Note: the PDK is modified. The flow below ran on ASAP7 with modified .lib files, in which the cells' delays, pin capacitances and power were randomly rescaled. The results are therefore not those of the original ASAP7. The other PDK files (.lef, .gds, wire RC) are unchanged.

## src/rtl/karatsuba_mul_iter_16_if.sv

```systemverilog
// Handshake bundle for the iterative digit-serial multiplier.
// The master side supplies operands and accepts the product. The slave side is the multiplier.
interface karatsuba_mul_iter_16_if #(
  parameter int W = 16
);
  logic           in_valid;
  logic           in_ready;
  logic [W-1:0]   A;
  logic [W-1:0]   B;
  logic           out_valid;
  logic           out_ready;
  logic [2*W-1:0] C;
  logic           busy;

  modport master (
    output in_valid,
    output A,
    output B,
    output out_ready,
    input  in_ready,
    input  out_valid,
    input  C,
    input  busy
  );

  modport slave (
    input  in_valid,
    input  A,
    input  B,
    input  out_ready,
    output in_ready,
    output out_valid,
    output C,
    output busy
  );
endinterface

```

## src/rtl/karatsuba_mul_iter_16.sv

```systemverilog
// Multi-cycle W x W unsigned multiplier.
// Each operand is split into 4-bit digits. One digit pair per clock goes through a
// 4x4 Karatsuba core. The 8-bit partial products are shifted into place and summed
// into a 2W-bit accumulator.
// Latency from the accept edge to out_valid is ND*ND edges and does not depend on the data.
module karatsuba_mul_iter_16 #(
  parameter int W = 16
) (
  input  logic                    clk,
  input  logic                    rst_n,
  karatsuba_mul_iter_16_if.slave  bus
);

  localparam int ND    = W / 4;
  localparam int NPROD = ND * ND;
  localparam int IW    = (ND > 1) ? $clog2(ND) : 1;

  localparam logic [IW-1:0] IDX_ZERO = {IW{1'b0}};
  localparam logic [IW-1:0] IDX_ONE  = IW'(1);
  localparam logic [IW-1:0] IDX_LAST = IW'(ND - 1);

  typedef enum logic [1:0] {
    ST_IDLE = 2'd0,
    ST_RUN  = 2'd1,
    ST_DONE = 2'd2
  } state_t;

  // 4x4 Karatsuba core: split into 2-bit halves, three 2-3 bit multiplies.
  function automatic logic [7:0] karatsuba_mul_4(input logic [3:0] a, input logic [3:0] b);
    logic [3:0] z2;
    logic [3:0] z0;
    logic [2:0] sa;
    logic [2:0] sb;
    logic [5:0] zm;
    logic [7:0] z1;
    z2 = {2'b00, a[3:2]} * {2'b00, b[3:2]};
    z0 = {2'b00, a[1:0]} * {2'b00, b[1:0]};
    sa = {1'b0, a[3:2]} + {1'b0, a[1:0]};
    sb = {1'b0, b[3:2]} + {1'b0, b[1:0]};
    zm = {3'b000, sa} * {3'b000, sb};
    // The middle term is ah*bl + al*bh and is never negative.
    z1 = {2'b00, zm} - {4'b0000, z2} - {4'b0000, z0};
    return {z2, 4'b0000} + (z1 << 2) + {4'b0000, z0};
  endfunction

  state_t         state_q, state_d;
  logic [W-1:0]   op_a_q, op_a_d;
  logic [W-1:0]   op_b_q, op_b_d;
  logic [2*W-1:0] acc_q, acc_d;
  logic [2*W-1:0] c_q, c_d;
  logic [IW-1:0]  i_q, i_d;
  logic [IW-1:0]  j_q, j_d;

  logic [W-1:0]   a_sh_s;
  logic [W-1:0]   b_sh_s;
  logic [3:0]     core_a_s;
  logic [3:0]     core_b_s;
  logic [7:0]     core_c_s;
  logic [IW+2:0]  shamt_s;
  logic [2*W-1:0] pp_s;

  // Select the current digit pair, multiply it, and align the product at 4*(i+j).
  always_comb begin
    a_sh_s   = op_a_q >> {i_q, 2'b00};
    b_sh_s   = op_b_q >> {j_q, 2'b00};
    core_a_s = a_sh_s[3:0];
    core_b_s = b_sh_s[3:0];
    core_c_s = karatsuba_mul_4(core_a_s, core_b_s);
    shamt_s  = {({1'b0, i_q} + {1'b0, j_q}), 2'b00};
    pp_s     = {{(2*W-8){1'b0}}, core_c_s} << shamt_s;
  end

  // Next-state logic: accept in IDLE, accumulate one product per edge in RUN, hold in DONE.
  always_comb begin
    state_d = state_q;
    op_a_d  = op_a_q;
    op_b_d  = op_b_q;
    acc_d   = acc_q;
    c_d     = c_q;
    i_d     = i_q;
    j_d     = j_q;
    case (state_q)
      ST_IDLE: begin
        if (bus.in_valid) begin
          op_a_d  = bus.A;
          op_b_d  = bus.B;
          acc_d   = {(2*W){1'b0}};
          i_d     = IDX_ZERO;
          j_d     = IDX_ZERO;
          state_d = ST_RUN;
        end else begin
          state_d = ST_IDLE;
        end
      end
      ST_RUN: begin
        acc_d = acc_q + pp_s;
        if (j_q == IDX_LAST) begin
          j_d = IDX_ZERO;
          if (i_q == IDX_LAST) begin
            i_d     = IDX_ZERO;
            c_d     = acc_d;
            state_d = ST_DONE;
          end else begin
            i_d = i_q + IDX_ONE;
          end
        end else begin
          j_d = j_q + IDX_ONE;
        end
      end
      ST_DONE: begin
        if (bus.out_ready) begin
          state_d = ST_IDLE;
        end else begin
          state_d = ST_DONE;
        end
      end
      default: begin
        state_d = ST_IDLE;
      end
    endcase
  end

  // State and datapath registers. Reset aborts any operation in flight.
  always_ff @(posedge clk or negedge rst_n) begin
    if (!rst_n) begin
      state_q <= ST_IDLE;
      op_a_q  <= {W{1'b0}};
      op_b_q  <= {W{1'b0}};
      acc_q   <= {(2*W){1'b0}};
      c_q     <= {(2*W){1'b0}};
      i_q     <= IDX_ZERO;
      j_q     <= IDX_ZERO;
    end else begin
      state_q <= state_d;
      op_a_q  <= op_a_d;
      op_b_q  <= op_b_d;
      acc_q   <= acc_d;
      c_q     <= c_d;
      i_q     <= i_d;
      j_q     <= j_d;
    end
  end

  // Handshake outputs are decoded from the registered state.
  // in_ready is held low while reset is asserted.
  assign bus.in_ready  = rst_n & (state_q == ST_IDLE);
  assign bus.busy      = (state_q == ST_RUN);
  assign bus.out_valid = (state_q == ST_DONE);
  assign bus.C         = c_q;

  // NPROD is the number of RUN edges per operation.
  // It is kept here to document the latency.
  logic [31:0] nprod_unused_s;
  assign nprod_unused_s = 32'(NPROD);

endmodule
```

## src/flat_wrapper.sv

```systemverilog
// flat-port wrapper written by rule: the top's interface ports become plain ports
module karatsuba_mul_iter_16_flat 
#(
  parameter int W = 16
)
  (clk, rst_n, bus_in_valid, bus_A, bus_B, bus_out_ready, bus_in_ready, bus_out_valid, bus_C, bus_busy);
  karatsuba_mul_iter_16_if #(.W(W)) bus_i ();
  input  logic clk;
  input  logic rst_n;
  input wire logic [$bits(bus_i.in_valid)-1:0] bus_in_valid;
  input wire logic [$bits(bus_i.A)-1:0] bus_A;
  input wire logic [$bits(bus_i.B)-1:0] bus_B;
  input wire logic [$bits(bus_i.out_ready)-1:0] bus_out_ready;
  output wire logic [$bits(bus_i.in_ready)-1:0] bus_in_ready;
  output wire logic [$bits(bus_i.out_valid)-1:0] bus_out_valid;
  output wire logic [$bits(bus_i.C)-1:0] bus_C;
  output wire logic [$bits(bus_i.busy)-1:0] bus_busy;
  assign bus_i.in_valid = bus_in_valid;
  assign bus_i.A = bus_A;
  assign bus_i.B = bus_B;
  assign bus_i.out_ready = bus_out_ready;
  assign bus_in_ready = bus_i.in_ready;
  assign bus_out_valid = bus_i.out_valid;
  assign bus_C = bus_i.C;
  assign bus_busy = bus_i.busy;
  karatsuba_mul_iter_16 #(.W(W)) u_core (.clk(clk), .rst_n(rst_n), .bus(bus_i));
endmodule
```

## config.mk

```make
export PLATFORM = asap7
export DESIGN_NAME = karatsuba_mul_iter_16_flat
export DESIGN_NICKNAME = d
export VERILOG_FILES = /design/src/rtl/karatsuba_mul_iter_16_if.sv /design/src/rtl/karatsuba_mul_iter_16.sv /design/src/flat_wrapper.sv
export SDC_FILE = /design/constraint.sdc
export NUM_CORES = 1
export LEC_CHECK = 0
export BUFFER_PORTS_ARGS = -buffer_cell BUFx2_ASAP7_75t_R
export CAP_MARGIN = 10
export CORE_ASPECT_RATIO = 0.7
export CORE_UTILIZATION = 40
export CORNER = WC
export DETAILED_ROUTE_END_ITERATION = 12
export SYNTH_ARGS = -nofsm -noshare
export SYNTH_HDL_FRONTEND = slang
export SYNTH_SLANG_ARGS = --single-unit
export WC_NLDM_LIB_FILES = /design/modified/asap7sc7p5t_AO_RVT_SS_nldm_211120.lib /design/modified/asap7sc7p5t_INVBUF_RVT_SS_nldm_220122.lib /design/modified/asap7sc7p5t_OA_RVT_SS_nldm_211120.lib /design/modified/asap7sc7p5t_SIMPLE_RVT_SS_nldm_211120.lib /design/modified/asap7sc7p5t_SEQ_RVT_SS_nldm_220123.lib
```

## constraint.sdc

```tcl
# times in ps, capacitances in fF
create_clock -name clk -period 6850 [get_ports clk]
set_input_delay 1712.5 -clock clk [delete_from_list [all_inputs] [get_ports clk]]
set_output_delay 1712.5 -clock clk [all_outputs]
set_load 2 [all_outputs]
```

## asap7_excerpts/config.mk

```make
# From asap7/config.mk (excerpt)
# The design's config.mk overrides what is set with ?=.
export DONT_USE_CELLS          = *x1p*_ASAP7* *xp*_ASAP7*
export DONT_USE_CELLS          += SDF* ICG*
export MIN_ROUTING_LAYER       ?= M2
export MIN_CLK_ROUTING_LAYER   ?= M4
export MAX_ROUTING_LAYER       ?= M7
```

## asap7_excerpts/tech.lef

```lef
# From asap7/lef/asap7_tech_1x_201209.lef (excerpt)
LAYER M1
  TYPE ROUTING ;
  DIRECTION VERTICAL ;
  PITCH 0.036 ;
  WIDTH 0.018 ;
END M1
LAYER M2
  TYPE ROUTING ;
  DIRECTION HORIZONTAL ;
  WIDTH 0.018 ;
  PITCH 0.045 0.036 ;
END M2
LAYER M3
  TYPE ROUTING ;
  DIRECTION VERTICAL ;
  PITCH 0.036 ;
  WIDTH 0.018 ;
END M3
LAYER M4
  TYPE ROUTING ;
  DIRECTION HORIZONTAL ;
  PITCH 0.048 ;
  WIDTH 0.024 ;
END M4
LAYER M5
  TYPE ROUTING ;
  DIRECTION VERTICAL ;
  PITCH 0.048 ;
  WIDTH 0.024 ;
END M5
LAYER M6
  TYPE ROUTING ;
  DIRECTION HORIZONTAL ;
  PITCH 0.064 ;
  WIDTH 0.032 ;
END M6
LAYER M7
  TYPE ROUTING ;
  DIRECTION VERTICAL ;
  PITCH 0.064 ;
  WIDTH 0.032 ;
  TYPE ROUTING ;
  DIRECTION VERTICAL ;
END M7
# From asap7/lef/asap7sc7p5t_28_R_1x_220121a.lef (excerpt)
SITE asap7sc7p5t
  CLASS CORE ;
  SIZE 0.054 BY 0.270 ;
END asap7sc7p5t
```

## asap7_excerpts/setRC.tcl

```tcl
# From asap7/setRC.tcl (excerpt)
# Resistance in kohm and capacitance in fF, per um of wire. Final timing uses extracted values instead.
set_layer_rc -layer M2 -resistance 4.62311E-02 -capacitance 1.84542E-01
set_layer_rc -layer M3 -resistance 3.63251E-02 -capacitance 1.53955E-01
set_layer_rc -layer M4 -resistance 2.03083E-02 -capacitance 1.89434E-01
set_layer_rc -layer M5 -resistance 1.93005E-02 -capacitance 1.71593E-01
set_layer_rc -layer M6 -resistance 1.18619E-02 -capacitance 1.76146E-01
set_layer_rc -layer M7 -resistance 1.25311E-02 -capacitance 1.47030E-01
set_wire_rc -signal -resistance 3.23151E-02 -capacitance 1.73323E-01
set_wire_rc -clock -resistance 5.13971E-02 -capacitance 1.44549E-01
```

## asap7_excerpts/modified/cells.lib

```liberty
/* modified .lib (not the original values) */
/* An excerpt, not the whole library; the values are the modified ones that the flow read. Cells:
   for some kinds of gate, the type with the most instances after synthesis of run 1. Some cells of
   the worst setup path after synthesis of run 1 are included. Delay tables are given for some arcs
   of that path, cut to the rows and columns near its slews and loads. The other tables are samples,
   cut to their first index points. All files have the units and conditions of the first. Other
   cells, attributes and tables are omitted. */
/* /design/modified/asap7sc7p5t_AO_RVT_SS_nldm_211120.lib (modified) */
library (asap7sc7p5t_AO_RVT_SS_nldm_211120) {
  delay_model : table_lookup;
  capacitive_load_unit (1,ff);
  leakage_power_unit : "1pW";
  time_unit : "1ps";
  voltage_unit : "1V";
  nom_voltage : 0.63;
  lu_table_template (delay_template_7x7_x1) {
    variable_1 : input_net_transition;
    variable_2 : total_output_net_capacitance;
  }
  power_lut_template (power_template_7x7_x1) {
    variable_1 : input_transition_time;
    variable_2 : total_output_net_capacitance;
  }
  cell (AO21x1_ASAP7_75t_R) {
    area : 0.08748;
    leakage_power () {
      value : 4212.3;
    }
    pin (Y) {
      direction : output;
      function : "(A1 * A2) + (B)";
      timing () {
        related_pin : "A1";
        timing_sense : positive_unate;
        timing_type : combinational;
        cell_rise (delay_template_7x7_x1) {
          index_1 ("5, 10, 20");
          index_2 ("0.72, 1.44, 2.88");
          values ( \
            "43.1735, 52.3605, 69.2866", \
            "45.3828, 54.5753, 71.4989", \
            "49.6559, 58.7884, 75.7177" \
          );
        }
      }
      internal_power () {
        related_pin : "B";
        when : "(!A1 * !A2)";
        rise_power (power_template_7x7_x1) {
          index_1 ("5, 10, 20");
          index_2 ("0.72, 1.44");
          values ( \
            "0.108989, 0.112564", \
            "0.105832, 0.109546", \
            "0.100027, 0.103313" \
          );
        }
      }
    }
    pin (A1) {
      direction : input;
      capacitance : 0.499071;
    }
    pin (A2) {
      direction : input;
      capacitance : 0.512404;
    }
    pin (B) {
      direction : input;
      capacitance : 0.513267;
    }
  }
}
/* /design/modified/asap7sc7p5t_INVBUF_RVT_SS_nldm_220122.lib (modified) */
library (asap7sc7p5t_INVBUF_RVT_SS_nldm_211120) {
  lu_table_template (delay_template_7x7_x1) {
    variable_1 : input_net_transition;
    variable_2 : total_output_net_capacitance;
  }
  cell (BUFx2_ASAP7_75t_R) {
    area : 0.0729;
    leakage_power () {
      value : 2847.71;
    }
    pin (Y) {
      direction : output;
      function : "A";
      timing () {
        related_pin : "A";
        timing_sense : positive_unate;
        timing_type : combinational;
        cell_rise (delay_template_7x7_x1) {
          index_1 ("5, 10, 20");
          index_2 ("1.44, 2.88");
          values ( \
            "25.3834, 30.893", \
            "27.3564, 32.8906", \
            "31.0929, 36.5772" \
          );
        }
      }
    }
    pin (A) {
      direction : input;
      capacitance : 0.48624;
    }
  }
  cell (INVx1_ASAP7_75t_R) {
    area : 0.04374;
    leakage_power () {
      value : 1492.1;
    }
    pin (Y) {
      direction : output;
      function : "!A";
      timing () {
        related_pin : "A";
        timing_sense : negative_unate;
        timing_type : combinational;
        cell_rise (delay_template_7x7_x1) {
          index_1 ("5, 10");
          index_2 ("0.72, 1.44, 2.88");
          values ( \
            "11.8239, 17.4017, 28.4157", \
            "13.9295, 19.5459, 30.5724" \
          );
        }
      }
    }
    pin (A) {
      direction : input;
      capacitance : 0.520889;
    }
  }
}
/* /design/modified/asap7sc7p5t_OA_RVT_SS_nldm_211120.lib (modified) */
library (asap7sc7p5t_OA_RVT_SS_nldm_211120) {
  lu_table_template (delay_template_7x7_x1) {
    variable_1 : input_net_transition;
    variable_2 : total_output_net_capacitance;
  }
  cell (OA21x2_ASAP7_75t_R) {
    area : 0.10206;
    leakage_power () {
      value : 3743.52;
    }
    pin (Y) {
      direction : output;
      function : "(A1 * B) + (A2 * B)";
      timing () {
        related_pin : "A1";
        timing_sense : positive_unate;
        timing_type : combinational;
        cell_rise (delay_template_7x7_x1) {
          index_1 ("5, 10");
          index_2 ("1.44, 2.88, 5.76");
          values ( \
            "46.2019, 55.0792, 70.5737", \
            "48.5445, 57.4341, 72.9336" \
          );
        }
      }
    }
    pin (A1) {
      direction : input;
      capacitance : 0.533525;
    }
    pin (A2) {
      direction : input;
      capacitance : 0.564641;
    }
    pin (B) {
      direction : input;
      capacitance : 0.552872;
    }
  }
}
/* /design/modified/asap7sc7p5t_SIMPLE_RVT_SS_nldm_211120.lib (modified) */
library (asap7sc7p5t_SIMPLE_RVT_SS_nldm_211120) {
  lu_table_template (delay_template_7x7_x1) {
    variable_1 : input_net_transition;
    variable_2 : total_output_net_capacitance;
  }
  power_lut_template (power_template_7x7_x1) {
    variable_1 : input_transition_time;
    variable_2 : total_output_net_capacitance;
  }
  cell (AND2x2_ASAP7_75t_R) {
    area : 0.08748;
    leakage_power () {
      value : 6301.1;
    }
    pin (Y) {
      direction : output;
      function : "(A * B)";
    }
    pin (A) {
      direction : input;
      capacitance : 0.451971;
    }
    pin (B) {
      direction : input;
      capacitance : 0.495292;
    }
  }
  cell (AND3x1_ASAP7_75t_R) {
    area : 0.08748;
    pin (Y) {
      direction : output;
      function : "(A * B * C)";
      timing () {
        related_pin : "C";
        timing_sense : positive_unate;
        timing_type : combinational;
        cell_rise (delay_template_7x7_x1) {
          index_1 ("5, 10");
          index_2 ("1.44, 2.88, 5.76");
          values ( \
            "72.5193, 91.0883, 125.409", \
            "74.7123, 93.259, 127.586" \
          );
        }
      }
    }
    pin (A) {
      direction : input;
      capacitance : 0.554155;
    }
    pin (B) {
      direction : input;
      capacitance : 0.516244;
    }
    pin (C) {
      direction : input;
      capacitance : 0.515446;
    }
  }
  cell (MAJx2_ASAP7_75t_R) {
    area : 0.13122;
    leakage_power () {
      value : 5596.55;
    }
    pin (Y) {
      direction : output;
      function : "(A * B) + (A * C) + (B * C)";
      timing () {
        related_pin : "A";
        timing_sense : positive_unate;
        timing_type : combinational;
        cell_rise (delay_template_7x7_x1) {
          index_1 ("5, 10");
          index_2 ("1.44, 2.88, 5.76");
          values ( \
            "39.6375, 46.9994, 59.748", \
            "41.5442, 48.8856, 61.6497" \
          );
        }
      }
    }
    pin (A) {
      direction : input;
      capacitance : 0.533645;
    }
    pin (B) {
      direction : input;
      capacitance : 1.00438;
    }
    pin (C) {
      direction : input;
      capacitance : 0.847316;
    }
  }
  cell (NAND2x1_ASAP7_75t_R) {
    area : 0.08748;
    leakage_power () {
      value : 1733.83;
    }
    pin (Y) {
      direction : output;
      function : "(!A) + (!B)";
      timing () {
        related_pin : "A";
        timing_sense : negative_unate;
        timing_type : combinational;
        cell_rise (delay_template_7x7_x1) {
          index_1 ("5, 10, 20");
          index_2 ("0.72, 1.44");
          values ( \
            "25.5126, 33.6023", \
            "28.3149, 36.4741", \
            "34.3445, 42.4542" \
          );
        }
      }
    }
    pin (A) {
      direction : input;
      capacitance : 1.25786;
    }
    pin (B) {
      direction : input;
      capacitance : 1.25724;
    }
  }
  cell (NOR2x1_ASAP7_75t_R) {
    area : 0.08748;
    leakage_power () {
      value : 2299.3;
    }
    pin (Y) {
      direction : output;
      function : "(!A * !B)";
      timing () {
        related_pin : "A";
        timing_sense : negative_unate;
        timing_type : combinational;
        cell_rise (delay_template_7x7_x1) {
          index_1 ("5, 10");
          index_2 ("0.72, 1.44");
          values ( \
            "21.0565, 28.0781", \
            "23.521, 30.5947" \
          );
        }
      }
    }
    pin (A) {
      direction : input;
      capacitance : 1.13765;
    }
    pin (B) {
      direction : input;
      capacitance : 1.15634;
    }
  }
  cell (OR2x2_ASAP7_75t_R) {
    area : 0.08748;
    leakage_power () {
      value : 2512.31;
    }
    pin (Y) {
      direction : output;
      function : "(A) + (B)";
      timing () {
        related_pin : "A";
        timing_sense : positive_unate;
        timing_type : combinational;
        cell_rise (delay_template_7x7_x1) {
          index_1 ("5, 10");
          index_2 ("1.44, 2.88, 5.76");
          values ( \
            "28.095, 33.8098, 44.153", \
            "30.1231, 35.8325, 46.2083" \
          );
        }
      }
    }
    pin (A) {
      direction : input;
      capacitance : 0.529798;
    }
    pin (B) {
      direction : input;
      capacitance : 0.54524;
    }
  }
  cell (TIEHIx1_ASAP7_75t_R) {
    area : 0.04374;
    leakage_power () {
      value : 1.53479;
    }
    pin (H) {
      direction : output;
      function : "1";
    }
  }
  cell (XNOR2x2_ASAP7_75t_R) {
    area : 0.16038;
    leakage_power () {
      value : 7740.71;
    }
    pin (Y) {
      direction : output;
      function : "(A * B) + (!A * !B)";
      timing () {
        related_pin : "A";
        timing_sense : positive_unate;
        timing_type : combinational;
        when : "B";
        cell_rise (delay_template_7x7_x1) {
          index_1 ("5, 10");
          index_2 ("1.44, 2.88");
          values ( \
            "58.3289, 69.0935", \
            "60.7496, 71.518" \
          );
        }
      }
      internal_power () {
        related_pin : "B";
        when : "!A";
        rise_power (power_template_7x7_x1) {
          index_1 ("5, 10");
          index_2 ("1.44, 2.88");
          values ( \
            "0.428882, 0.435001", \
            "0.424958, 0.430948" \
          );
        }
      }
    }
    pin (A) {
      direction : input;
      capacitance : 1.17285;
    }
    pin (B) {
      direction : input;
      capacitance : 1.11643;
    }
  }
}
/* /design/modified/asap7sc7p5t_SEQ_RVT_SS_nldm_220123.lib (modified) */
library (asap7sc7p5t_SEQ_RVT_SS_nldm_220123) {
  lu_table_template (delay_template_7x7) {
    variable_1 : input_net_transition;
    variable_2 : total_output_net_capacitance;
  }
  power_lut_template (passive_power_template_7x1) {
    variable_1 : input_transition_time;
  }
  cell (DFFASRHQNx1_ASAP7_75t_R) {
    area : 0.37908;
    leakage_power () {
      value : 6206.8;
    }
    pin (QN) {
      direction : output;
      function : "IQN";
      timing () {
        related_pin : "CLK";
        timing_sense : non_unate;
        timing_type : rising_edge;
        cell_rise (delay_template_7x7) {
          index_1 ("5, 10, 20");
          index_2 ("0.72, 1.44");
          values ( \
            "114.625, 126.984", \
            "117.425, 129.806", \
            "123.077, 135.47" \
          );
        }
      }
    }
    pin (CLK) {
      direction : input;
      capacitance : 0.416623;
      internal_power () {
        when : "(!D * !RESETN * !SETN * !QN)";
        rise_power (passive_power_template_7x1) {
          index_1 ("5, 10, 20");
          values ( \
            "0.290807, 0.288654, 0.285242" \
          );
        }
      }
    }
    pin (D) {
      direction : input;
      capacitance : 0.506699;
    }
    pin (RESETN) {
      direction : input;
      capacitance : 0.675864;
    }
    pin (SETN) {
      direction : input;
      capacitance : 0.985354;
    }
    ff (IQN,IQNN) {
      clear : "!SETN";
      clocked_on : "CLK";
      next_state : "!D";
      preset : "!RESETN";
    }
  }
}
```

The following results are with the modified .lib, not the original.
# Word-level counts from Yosys, hierarchy flattened
# Cells that the tools add are included.
[totals]
ff_bits = 102
input_bits = 36
output_inout_bits = 35
wordCells = 51
[classes]
add_sub_neg = 10
multipliers = 3
n_eq_ne = 7
n_shift = 3
muxes = 13
bitwise_logic = 1
reduce_logical = 7
[ops]
columns = ["operator", "count"]
rows = [
  ["32-bit case mux with 2 select lines", 1],
  ["32-bit adder", 1],
  ["32-bit two-way mux", 1],
  ["8-bit by 5-bit << shifter with 32-bit output", 1],
  ["16-bit by 4-bit >> shifter with 4-bit output", 2],
  ["2-bit two-way mux", 7],
  ["6-bit by 4-bit subtractor with 6-bit output", 2],
  ["2-bit by 2-bit adder with 3-bit output", 3],
  ["8-bit by 4-bit adder with 8-bit output", 1],
  ["8-bit adder", 1],
  ["2-bit by 2-bit multiplier with 4-bit output", 2],
  ["2-bit case mux with 2 select lines", 2],
  ["2-bit == test (second input constant)", 3],
  ["3-bit by 3-bit multiplier with 6-bit output", 1],
  ["2-bit case mux with 3 select lines", 1],
  ["2-bit AND reduction", 3],
  ["3-bit AND reduction", 2],
  ["2-bit by 1-bit adder with 2-bit output (second input constant)", 2],
  ["2-bit by 1-bit != test with 1-bit output (second input constant)", 2],
  ["2-bit by 1-bit == test with 1-bit output (second input constant)", 1],
  ["2-bit logical NOT", 1],
  ["2-bit != test (second input constant)", 1],
  ["2-bit nonzero test", 1],
  ["1-bit bitwise AND", 1],
  ["1-bit two-way mux", 1],
]

# Depth between registers and ports, before layout
# Gate-level depths: netlist of run 1.
[logic_depth]
ltp_word = 10
depth_mapped = 32
ltp_nobuf = 29

# Worst setup path before layout of run 1
# No wires, ideal clock.
[synth_timing]
kind = "input port to output port"
from = "input port rst_n"
to = "output port bus_in_ready"
t_arrival_ps = 1790.1
required_time_ps = 5137.5
setup_slack_ps = 3347.4
path_stages = 1
path_buffers = 0
cell_sequence = "AND3x1"
[synth_via]
elab_chain_len = 1
[synth_rtl]
columns = ["element", "line_no", "text"]
rows = [
  ["start: declaration", "flat_wrapper.sv:9", "input logic rst_n;"],
  ["1-bit bitwise AND", "karatsuba_mul_iter_16.sv:146", "assign bus.in_ready = rst_n & (state_q == ST_IDLE);"],
  ["end: declaration", "flat_wrapper.sv:14", "output wire logic [$bits(bus_i.in_ready)-1:0] bus_in_ready;"],
]
# Every way passes these cells.

# Final worst setup path of run 1
# Same ends and word-level chain as after synthesis.

# Use of the excerpt's cells after synthesis of run 1
[synth_cell_usage]
columns = ["lib_cell", "count", "area_um2"]
rows = [
  ["DFFASRHQNx1", 102, 38.666],
  ["INVx1", 91, 3.980],
  ["AO21x1", 76, 6.648],
  ["AND2x2", 65, 5.686],
  ["NOR2x1", 61, 5.336],
  ["BUFx2", 59, 4.301],
  ["XNOR2x2", 52, 8.340],
  ["NAND2x1", 46, 4.024],
  ["OR2x2", 36, 3.149],
  ["OA21x2", 32, 3.266],
  ["AND3x1", 27, 2.362],
  ["MAJx2", 24, 3.149],
  ["TIEHIx1", 1, 0.044],
  ["other types (34)", 205, 29.204],
  ["total", 877, 118.156],
]

# Slew, load and delay along the worst setup path after synthesis of run 1
# No wires, ideal clock.
[synth_launch]
kind = "input port to output port"
input_arrival_ps = 1712.5
[synth_arcs]
columns = ["lib_cell", "arc", "edge_in_out", "input_slew_ps", "output_load_fF", "arc_delay_ps", "out_arrival_ps"]
rows = [
  ["AND3x1", "C->Y", "rise->rise", 0.0, 2.00, 77.6, 1790.1],
]
[synth_path_end]
t_arrival_ps = 1790.1
required_time_ps = 5137.5
setup_slack_ps = 3347.4

The following results are with the modified .lib, not the original.
==> metrics.yaml, run 1 <==
first_pass_grt_wire_length_um: 3970
crit_required_ps: 5138
final.period_utilization_pct: 53.2
syn-instance-count: 877
finalWorstPathRequiredPeriod_ps: 3647
tritoncts: "built"
io_buffers: 70
maximum_clock_path_buffer_count: 2
hold_path_class: "flip-flop to flip-flop"
final_critical_path_setup_slack_ps: 3203
synth_sequential_area_ratio_pct: 32.7
synth.avg_cell_area_um2: 0.135
fillerInstances: 1501
finalNetCount: 1064
insertion_delay_of_the_later_clocked_pin_in_the_worst_skew_pair_ps: 106
cp.arrival_ps: 1935
crit_path_start_kind: "primary input"
fin_skew_ps: 9.12
synthDominantCellAreaShare_pct: 32.7
h_tree_lvl_count: 3
synth-async-reset-ratio_pct: 100
final.setup.tns_ps: 0
postCtsResizedCells: 0
num_antenna_cells: 0
clock_sink_count: 102
netlist_area_um2: 118
floorplan.rows: 52
route.detailed.wl_per_inst_um: 2.29
drt-initial-drc-count: 209
dieWidth_um: 22.5
vias: 8355
grt_start_max_net_pins: 67
post_synth_num_cell_types: 47
core_area_um2: 287
detail-route-antenna-nets: 0
timing.critical_path.to_type: "output pin"
worstMarginPinSlew_ps: 297
place_congestion: 0.595
dieHeight_um: 16.4
detail_route.first_pass.iterations: 4
layout-area-overhead-vs-synth_pct: 10.1
max-cap-violations: 0
yosys_warnings: 1
place_ws_ps: 3204
layout-drive-gt1-share_pct: 36.4
slew_headroom_pct: 7.04
route.detailed.drc: 0
avgViaCountPerCell: 7.44
number_of_buffers_inserted_for_hold_repair_after_clock_tree_synthesis: 0
fmax_mhz: 274
outcome: "complete, no violations"
gr_overflow_total: 0
yosys-top-cells-area: "DFFASRHQNx1_ASAP7_75t_R (33%), XNOR2x2_ASAP7_75t_R (7.1%), AO21x1_ASAP7_75t_R (5.6%), AND2x2_ASAP7_75t_R (4.8%), NOR2x1_ASAP7_75t_R (4.5%)"
rsz0062_at_grt: "no"
track_usage_pct: 8.53
synth.largest_area_cell: "DFFASRHQNx1_ASAP7_75t_R"
clk_transition_reported_paths_ps: 46
place.detailed.hpwl_um: 1940
cts.root.buffer_cell: "BUFx4_ASAP7_75t_R"
path_class: "primary input to output pin"
wirelength_um: 2570
cts_made_buffers: 9
critical_path.max_fanout: 35
setup_viol_count_final: 0
initial_core_util_pct: 41.1
post_cts_setup_buffer_count: 0
synth_ff_type: "DFFASRHQNx1_ASAP7_75t_R"
io_pins: 71
ys_ff_latch: 102
die-area_um2: 369
count_of_pins_over_their_slew_limit: 0
hold_violations: 0
first_global_vias: 7279
cells in the mapped netlist (6+ instances only):
| master | instances |
|---|---|
| AND2x2_ASAP7_75t_R | 65 |
| AND3x1_ASAP7_75t_R | 27 |
| AO211x2_ASAP7_75t_R | 20 |
| AO21x1_ASAP7_75t_R | 76 |
| AO32x1_ASAP7_75t_R | 22 |
| AOI21x1_ASAP7_75t_R | 9 |
| AOI22x1_ASAP7_75t_R | 12 |
| BUFx2_ASAP7_75t_R | 59 |
| DFFASRHQNx1_ASAP7_75t_R | 102 |
| FAx1_ASAP7_75t_R | 14 |
| INVx1_ASAP7_75t_R | 91 |
| MAJx2_ASAP7_75t_R | 24 |
| NAND2x1_ASAP7_75t_R | 46 |
| NOR2x1_ASAP7_75t_R | 61 |
| OA211x2_ASAP7_75t_R | 10 |
| OA21x2_ASAP7_75t_R | 32 |
| OAI21x1_ASAP7_75t_R | 19 |
| OAI22x1_ASAP7_75t_R | 6 |
| OR2x2_ASAP7_75t_R | 36 |
| OR3x1_ASAP7_75t_R | 20 |
| OR4x1_ASAP7_75t_R | 9 |
| XNOR2x2_ASAP7_75t_R | 52 |
| XOR2x2_ASAP7_75t_R | 9 |
state kept, by name (all words and copies together), names as in the netlist:
signal and cells:
u_core.i_q 2, u_core.op_a_q 16, u_core.acc_q 32, u_core.state_q 2
u_core.j_q 2, u_core.bus.C 32, u_core.op_b_q 16
path summary, 6_finish.rpt:
check,from,endpoint,slack [ps],cells past startpoint
worst max-delay path,rst_n,bus_in_ready,3203,3
worst min-delay path,u_core.acc_q[2]$_DFFE_PN0P_,u_core.acc_q[2]$_DFFE_PN0P_,136,1
worst max register to register,u_core.i_q[1]$_DFFE_PN0P_,u_core.bus.C[31]$_DFFE_PN0P_,3481,27
worst min register to register,u_core.acc_q[2]$_DFFE_PN0P_,u_core.acc_q[2]$_DFFE_PN0P_,136,1
max in group asynchronous,rst_n,u_core.acc_q[9]$_DFFE_PN0P_,5072,2
min in group asynchronous,rst_n,u_core.bus.C[22]$_DFFE_PN0P_,1594,1
layout make-up:
cell class	instances	area [um2]	share of cell area (%)
Inverter	92	4.04	3.11
Tap cell	104	3.03	2.33
Timing Repair Buffer	89	6.85	5.27
Clock inverter	3	0.714	0.549
Sequential cell	102	38.7	29.7
Multi-Input combinational cell	618	70.6	54.3
Tie cell	102	4.46	3.43
Clock buffer	13	1.72	1.32
layout by cell type (no fill, tap or decap), types with 3 or more instances in the layout:
cell,Yosys,routed
DFFASRHQNx1_ASAP7_75t_R,102,102
TIEHIx1_ASAP7_75t_R,1,102
INVx1_ASAP7_75t_R,91,91
AO21x1_ASAP7_75t_R,76,76
BUFx2_ASAP7_75t_R,59,70
AND2x2_ASAP7_75t_R,65,65
NOR2x1_ASAP7_75t_R,61,61
XNOR2x2_ASAP7_75t_R,52,52
NAND2x1_ASAP7_75t_R,46,46
OR2x2_ASAP7_75t_R,36,36
OA21x2_ASAP7_75t_R,32,32
AND3x1_ASAP7_75t_R,27,27
MAJx2_ASAP7_75t_R,24,24
AO32x1_ASAP7_75t_R,22,22
AO211x2_ASAP7_75t_R,20,20
OR3x1_ASAP7_75t_R,20,20
OAI21x1_ASAP7_75t_R,19,19
BUFx3_ASAP7_75t_R,3,18
FAx1_ASAP7_75t_R,14,14
AOI22x1_ASAP7_75t_R,12,12
OA211x2_ASAP7_75t_R,10,10
BUFx4_ASAP7_75t_R,0,10
XOR2x2_ASAP7_75t_R,9,9
OR4x1_ASAP7_75t_R,9,9
AOI21x1_ASAP7_75t_R,9,9
OAI22x1_ASAP7_75t_R,6,6
AND4x1_ASAP7_75t_R,5,5
AO221x1_ASAP7_75t_R,5,5
AOI211x1_ASAP7_75t_R,5,5
AO22x1_ASAP7_75t_R,4,4
NOR3x1_ASAP7_75t_R,4,4
XNOR2x1_ASAP7_75t_R,3,3
AOI221x1_ASAP7_75t_R,3,3
critical path, stage by stage:
cell	delay, ps
BUFx4_ASAP7_75t_R	75
AND3x1_ASAP7_75t_R	94
BUFx2_ASAP7_75t_R	40
metal layers:
metal	routed length [um]	track usage (%)
M2	1250	24.8
M3	1040	13.7
M4	232	2.08
M5	54	1.57
M6	0	0
M7	0	0
stage by stage:
step,std cells,instance area (um2),hold WS (ps),utilization (%)
after global placement,1107,128,136,44.4
after CTS,1123,130,137,45.3
after detailed placement,1107,128,134,44.4
after floorplan,978,123,130,-
final,1123,130,136,45.3
after global routing,1123,130,144,45.3
cell families (layout without fill, tap and decap cells):
| logic type | count (synthesis) | after routing | share of synthesized area, % |
|---|---|---|---|
| and+or+nand+nor | 281 | 281 | 21.6 |
| AOI/OAI and AO/OA | 235 | 235 | 24.3 |
| buffers and inverters | 156 | 197 | 7.53 |
| DFF | 102 | 102 | 32.7 |
| xor gates and xnor gates | 64 | 64 | 8.72 |
| adders and majority gates | 38 | 38 | 5.08 |
| other | 1 | 102 | 0.0370 |
Power of run 1 is left out: the tool's default activity adds up to more than one toggle a clock period on the data nets, which glitch-free logic cannot reach.
==> run 2: changes to the inputs <==
clock period = 3780 ps   (was 6850 ps; I/O delays follow)
The following results are with the modified .lib, not the original.
==> metrics.yaml, run 2 (synthesis results as in run 1) <==
cts.root.buffer_cell: "BUFx4_ASAP7_75t_R"
postLayoutCellArea_um2: 130
vias: 8373
initial_core_util_pct: 41.1
layout-drive-gt1-share_pct: 36.5
avgViaCountPerCell: 7.45
route.detailed.drc: 0
fin_skew_ps: 11.1
final.period_utilization_pct: 87.9
clk_transition_reported_paths_ps: 49
max-cap-violations: 0
tritoncts: "built"
dieWidth_um: 22.5
drt-initial-drc-count: 293
number_of_buffers_inserted_for_hold_repair_after_clock_tree_synthesis: 0
fmax_mhz: 301
wirelength_um: 2610
postCtsResizedCells: 0
reg2reg_slack_ps: 457
critical_path.max_fanout: 12
h_tree_lvl_count: 3
reg_to_reg_startpoint: "u_core.i_q[1]$_DFFE_PN0P_"
track_usage_pct: 8.63
final.setup.tns_ps: 0
dieHeight_um: 16.4
crit_required_ps: 3843
floorplan.rows: 52
core_area_um2: 287
layout-area-overhead-vs-synth_pct: 9.95
worst_reg2reg_endpoint: "u_core.bus.C[31]$_DFFE_PN0P_"
place_ws_ps: 486
first_pass_grt_wire_length_um: 4020
route.detailed.wl_per_inst_um: 2.33
cp.arrival_ps: 3385
crit_path_start_kind: "flip-flop"
insertion_delay_of_the_later_clocked_pin_in_the_worst_skew_pair_ps: 109
worst_path_max_delay_cell: "DFFASRHQNx1_ASAP7_75t_R"
cts_made_buffers: 9
path_class: "flip-flop to flip-flop"
maximum_clock_path_buffer_count: 2
timing.critical_path.to_type: "flip-flop"
detail-route-antenna-nets: 0
grt_start_max_net_pins: 67
die-area_um2: 369
gr_overflow_total: 0
mostFrequentLayoutCells: "DFFASRHQNx1_ASAP7_75t_R (102), TIEHIx1_ASAP7_75t_R (102), INVx1_ASAP7_75t_R (91)"
hold_start: "u_core.acc_q[2]$_DFFE_PN0P_"
hold_path_class: "flip-flop to flip-flop"
io_buffers: 70
setup_viol_count_final: 0
num_antenna_cells: 0
place_congestion: 0.596
place.detailed.hpwl_um: 2010
io_pins: 71
placement_cell_area_um2: 128
finalNetCount: 1065
count_of_pins_over_their_slew_limit: 0
hold_violations: 0
detail_route.first_pass.iterations: 6
crit_start: "u_core.i_q[1]$_DFFE_PN0P_"
final_critical_path_setup_slack_ps: 457
worstMarginPinSlew_ps: 285
r2r.worst_path.cells: 27
finalWorstPathRequiredPeriod_ps: 3323
critical_path.endpoint: "u_core.bus.C[31]$_DFFE_PN0P_"
crit_path_frequent_cell: "XNOR2x2_ASAP7_75t_R"
slew_headroom_pct: 11.1
outcome: "complete, no violations"
worst_path_largest_cell_delay_ps: 235
post_cts_setup_buffer_count: 0
rsz0062_at_grt: "no"
first_global_vias: 7228
clock_sink_count: 102
run 2: stage by stage:
stage / std cells / utilization, % / hold slack (ps)
after floorplan: 978 / - / 130
after global placement: 1108 / 44.4 / 137
after detailed placement: 1108 / 44.4 / 135
after CTS: 1124 / 45.2 / 138
after global routing: 1124 / 45.2 / 142
final: 1124 / 45.2 / 137
run 2: critical path: cells and delay by family, from the launching register on:
kind	cells	cell delay, ps
fa+ha+maj	4	664
compound gates	11	1195
simple gates	5	374
xor+xnor	6	651
flops	1	235
buf+inv	1	153
run 2: worst min-delay path by stage:
stage / end / cells after the start
CTS: u_core.acc_q[2]$_DFFE_PN0P_ / 1
global placement: u_core.acc_q[2]$_DFFE_PN0P_ / 1
global route: u_core.acc_q[2]$_DFFE_PN0P_ / 1
floorplan: u_core.acc_q[2]$_DFFE_PN0P_ / 1
detailed placement: u_core.acc_q[2]$_DFFE_PN0P_ / 1
finish: u_core.acc_q[2]$_DFFE_PN0P_ / 1
run 2: cell type report:
| cell class | count | area, um2 |
|---|---|---|
| clock inverters | 6 | 1.09 |
| multi-input cells | 618 | 70.6 |
| tie cells | 102 | 4.46 |
| fillers | 1501 | 157 |
| well taps | 104 | 3.03 |
| repair buffers | 90 | 6.94 |
| inverters | 92 | 4.04 |
| flip-flops and latches | 102 | 38.7 |
| clock buffers | 10 | 1.12 |
run 2: layer usage:
layer / GRT usage, % / wire length (um) / vias to the layer above
M1: - / - / 3096
M2: 24.6 / 1220 / 4768
M3: 13.9 / 1080 / 455
M4: 2.65 / 258 / 54
M5: 1.46 / 49 / 0
M6: 0 / 0 / 0
M7: 0 / 0 / -
Power of run 2 is left out for the same reason.
==> run 3: changes to the inputs <==
CAP_MARGIN = unset   (was 10)
CORE_UTILIZATION = 50   (was 40)
PLACE_DENSITY = 0.7   (was unset)
The following results are with the modified .lib, not the original.
==> metrics.yaml, run 3 (synthesis results as in run 1) <==
outcome: "complete, no violations"
grt_start_max_net_pins: 67
dieWidth_um: 20.4
vias: 8375
gr_overflow_total: 0
crit_path_frequent_cell: "XNOR2x2_ASAP7_75t_R"
layout-drive-gt1-share_pct: 36.2
timing.critical_path.to_type: "flip-flop"
num_antenna_cells: 0
core_area_um2: 232
detail_route.first_pass.iterations: 4
finalNetCount: 1061
first_pass_grt_wire_length_um: 3820
final.setup.tns_ps: 0
crit_path_start_kind: "flip-flop"
setup_viol_count_final: 0
insertion_delay_of_the_later_clocked_pin_in_the_worst_skew_pair_ps: 107
place.detailed.hpwl_um: 1900
maximum_clock_path_buffer_count: 2
fin_skew_ps: 9.50
layout-area-overhead-vs-synth_pct: 9.50
io_buffers: 70
postCtsResizedCells: 0
max-cap-violations: 0
drt-initial-drc-count: 303
rsz0062_at_grt: "no"
worst_reg2reg_endpoint: "u_core.bus.C[31]$_DFFE_PN0P_"
floorplan.rows: 47
hold_path_class: "flip-flop to flip-flop"
count_of_pins_over_their_slew_limit: 0
clk_transition_reported_paths_ps: 47
mostFrequentLayoutCells: "DFFASRHQNx1_ASAP7_75t_R (102), TIEHIx1_ASAP7_75t_R (102), INVx1_ASAP7_75t_R (91)"
hold_start: "u_core.acc_q[2]$_DFFE_PN0P_"
route.detailed.wl_per_inst_um: 2.23
clock_sink_count: 102
detail-route-antenna-nets: 0
slew_headroom_pct: 14.5
r2r.worst_path.cells: 27
route.detailed.drc: 0
worst_path_largest_cell_delay_ps: 234
post_cts_setup_buffer_count: 0
die-area_um2: 303
h_tree_lvl_count: 3
final.period_utilization_pct: 87.2
fmax_mhz: 303
worst_path_max_delay_cell: "DFFASRHQNx1_ASAP7_75t_R"
worstMarginPinSlew_ps: 274
tritoncts: "built"
place_congestion: 0.607
number_of_buffers_inserted_for_hold_repair_after_clock_tree_synthesis: 0
timing.hold.worst_path_depth: 1
crit_required_ps: 3841
reg_to_reg_startpoint: "u_core.i_q[1]$_DFFE_PN0P_"
cts.root.buffer_cell: "BUFx4_ASAP7_75t_R"
initial_core_util_pct: 50.9
critical_path.max_fanout: 12
cts_made_buffers: 9
hold_end: "u_core.acc_q[2]$_DFFE_PN0P_"
finalWorstPathRequiredPeriod_ps: 3297
dieHeight_um: 14.9
io_pins: 71
path_class: "flip-flop to flip-flop"
avgViaCountPerCell: 7.55
hold_violations: 0
cp.arrival_ps: 3359
first_global_vias: 7134
wirelength_um: 2470
track_usage_pct: 9.98
reg2reg_slack_ps: 483
## run 3: changes by cell type in the layout (fill, tap and decap cells not counted)
cell / delta
BUFx12f_ASAP7_75t_R: +2
BUFx3_ASAP7_75t_R: -4
BUFx8_ASAP7_75t_R: +1
CKINVDCx5p33_ASAP7_75t_R: +1
CKINVDCx8_ASAP7_75t_R: -2
INVx3_ASAP7_75t_R: +1
INVx5_ASAP7_75t_R: -1
INVx6_ASAP7_75t_R: -2
## run 3: stage by stage
stage	std cells	hold WS, ps	utilization, %	setup slack (ps)	cell area (um2)
after floorplan	978	130	-	776	123
after global routing	1110	147	55.7	374	129
final	1110	139	55.7	483	129
after detailed placement	1094	139	54.7	510	127
after CTS	1110	140	55.7	494	129
after global placement	1094	137	54.7	547	127
## run 3: layout make-up
class	count	area [um2]
clock buffers	13	1.82
clock inverters	3	0.510
fillers	1268	103
inverters	92	4.04
multi-input cells	618	70.6
flip-flops and latches	102	38.7
well taps	94	2.74
tie cells	102	4.46
repair buffers	86	6.59
## run 3: how the worst max path moves through the flow
| stage | end | depth (start not counted) | slack, ps | from |
|---|---|---|---|---|
| 3_3_place_gp | u_core.bus.C[31]$_DFFE_PN0P_ | 27 | 547 | u_core.i_q[1]$_DFFE_PN0P_ |
| 4_1_cts | u_core.bus.C[31]$_DFFE_PN0P_ | 27 | 494 | u_core.i_q[1]$_DFFE_PN0P_ |
| 6_report | u_core.bus.C[31]$_DFFE_PN0P_ | 27 | 483 | u_core.i_q[1]$_DFFE_PN0P_ |
| 2_1_floorplan | u_core.acc_q[29]$_DFFE_PN0P_ | 31 | 776 | u_core.j_q[1]$_DFFE_PN0P_ |
| 5_1_grt | u_core.bus.C[31]$_DFFE_PN0P_ | 27 | 374 | u_core.i_q[1]$_DFFE_PN0P_ |
| 3_5_place_dp | u_core.bus.C[31]$_DFFE_PN0P_ | 28 | 510 | u_core.i_q[1]$_DFFE_PN0P_ |
## run 3: critical path, delay by kind of cell (launching register included)
family                     cells  cell delay [ps]
adders and majority gates      4              652
and+or+nand+nor                5              366
buffers and inverters          1              152
DFF                            1              234
AOI/OAI and AO/OA             11             1191
xor gates and xnor gates       6              648
## run 3: layer usage
metal,GRT usage (%),part of all wire [%],wire (um),vias to the layer above
M4,3.04,13,326,54
M2,28.9,45,1100,4638
M7,0,0,0,-
M3,15.7,40,994,592
M1,-,-,-,3089
M5,1.94,1.9,46,2
M6,0,0.040,1,0
Power of run 3 is left out for the same reason.
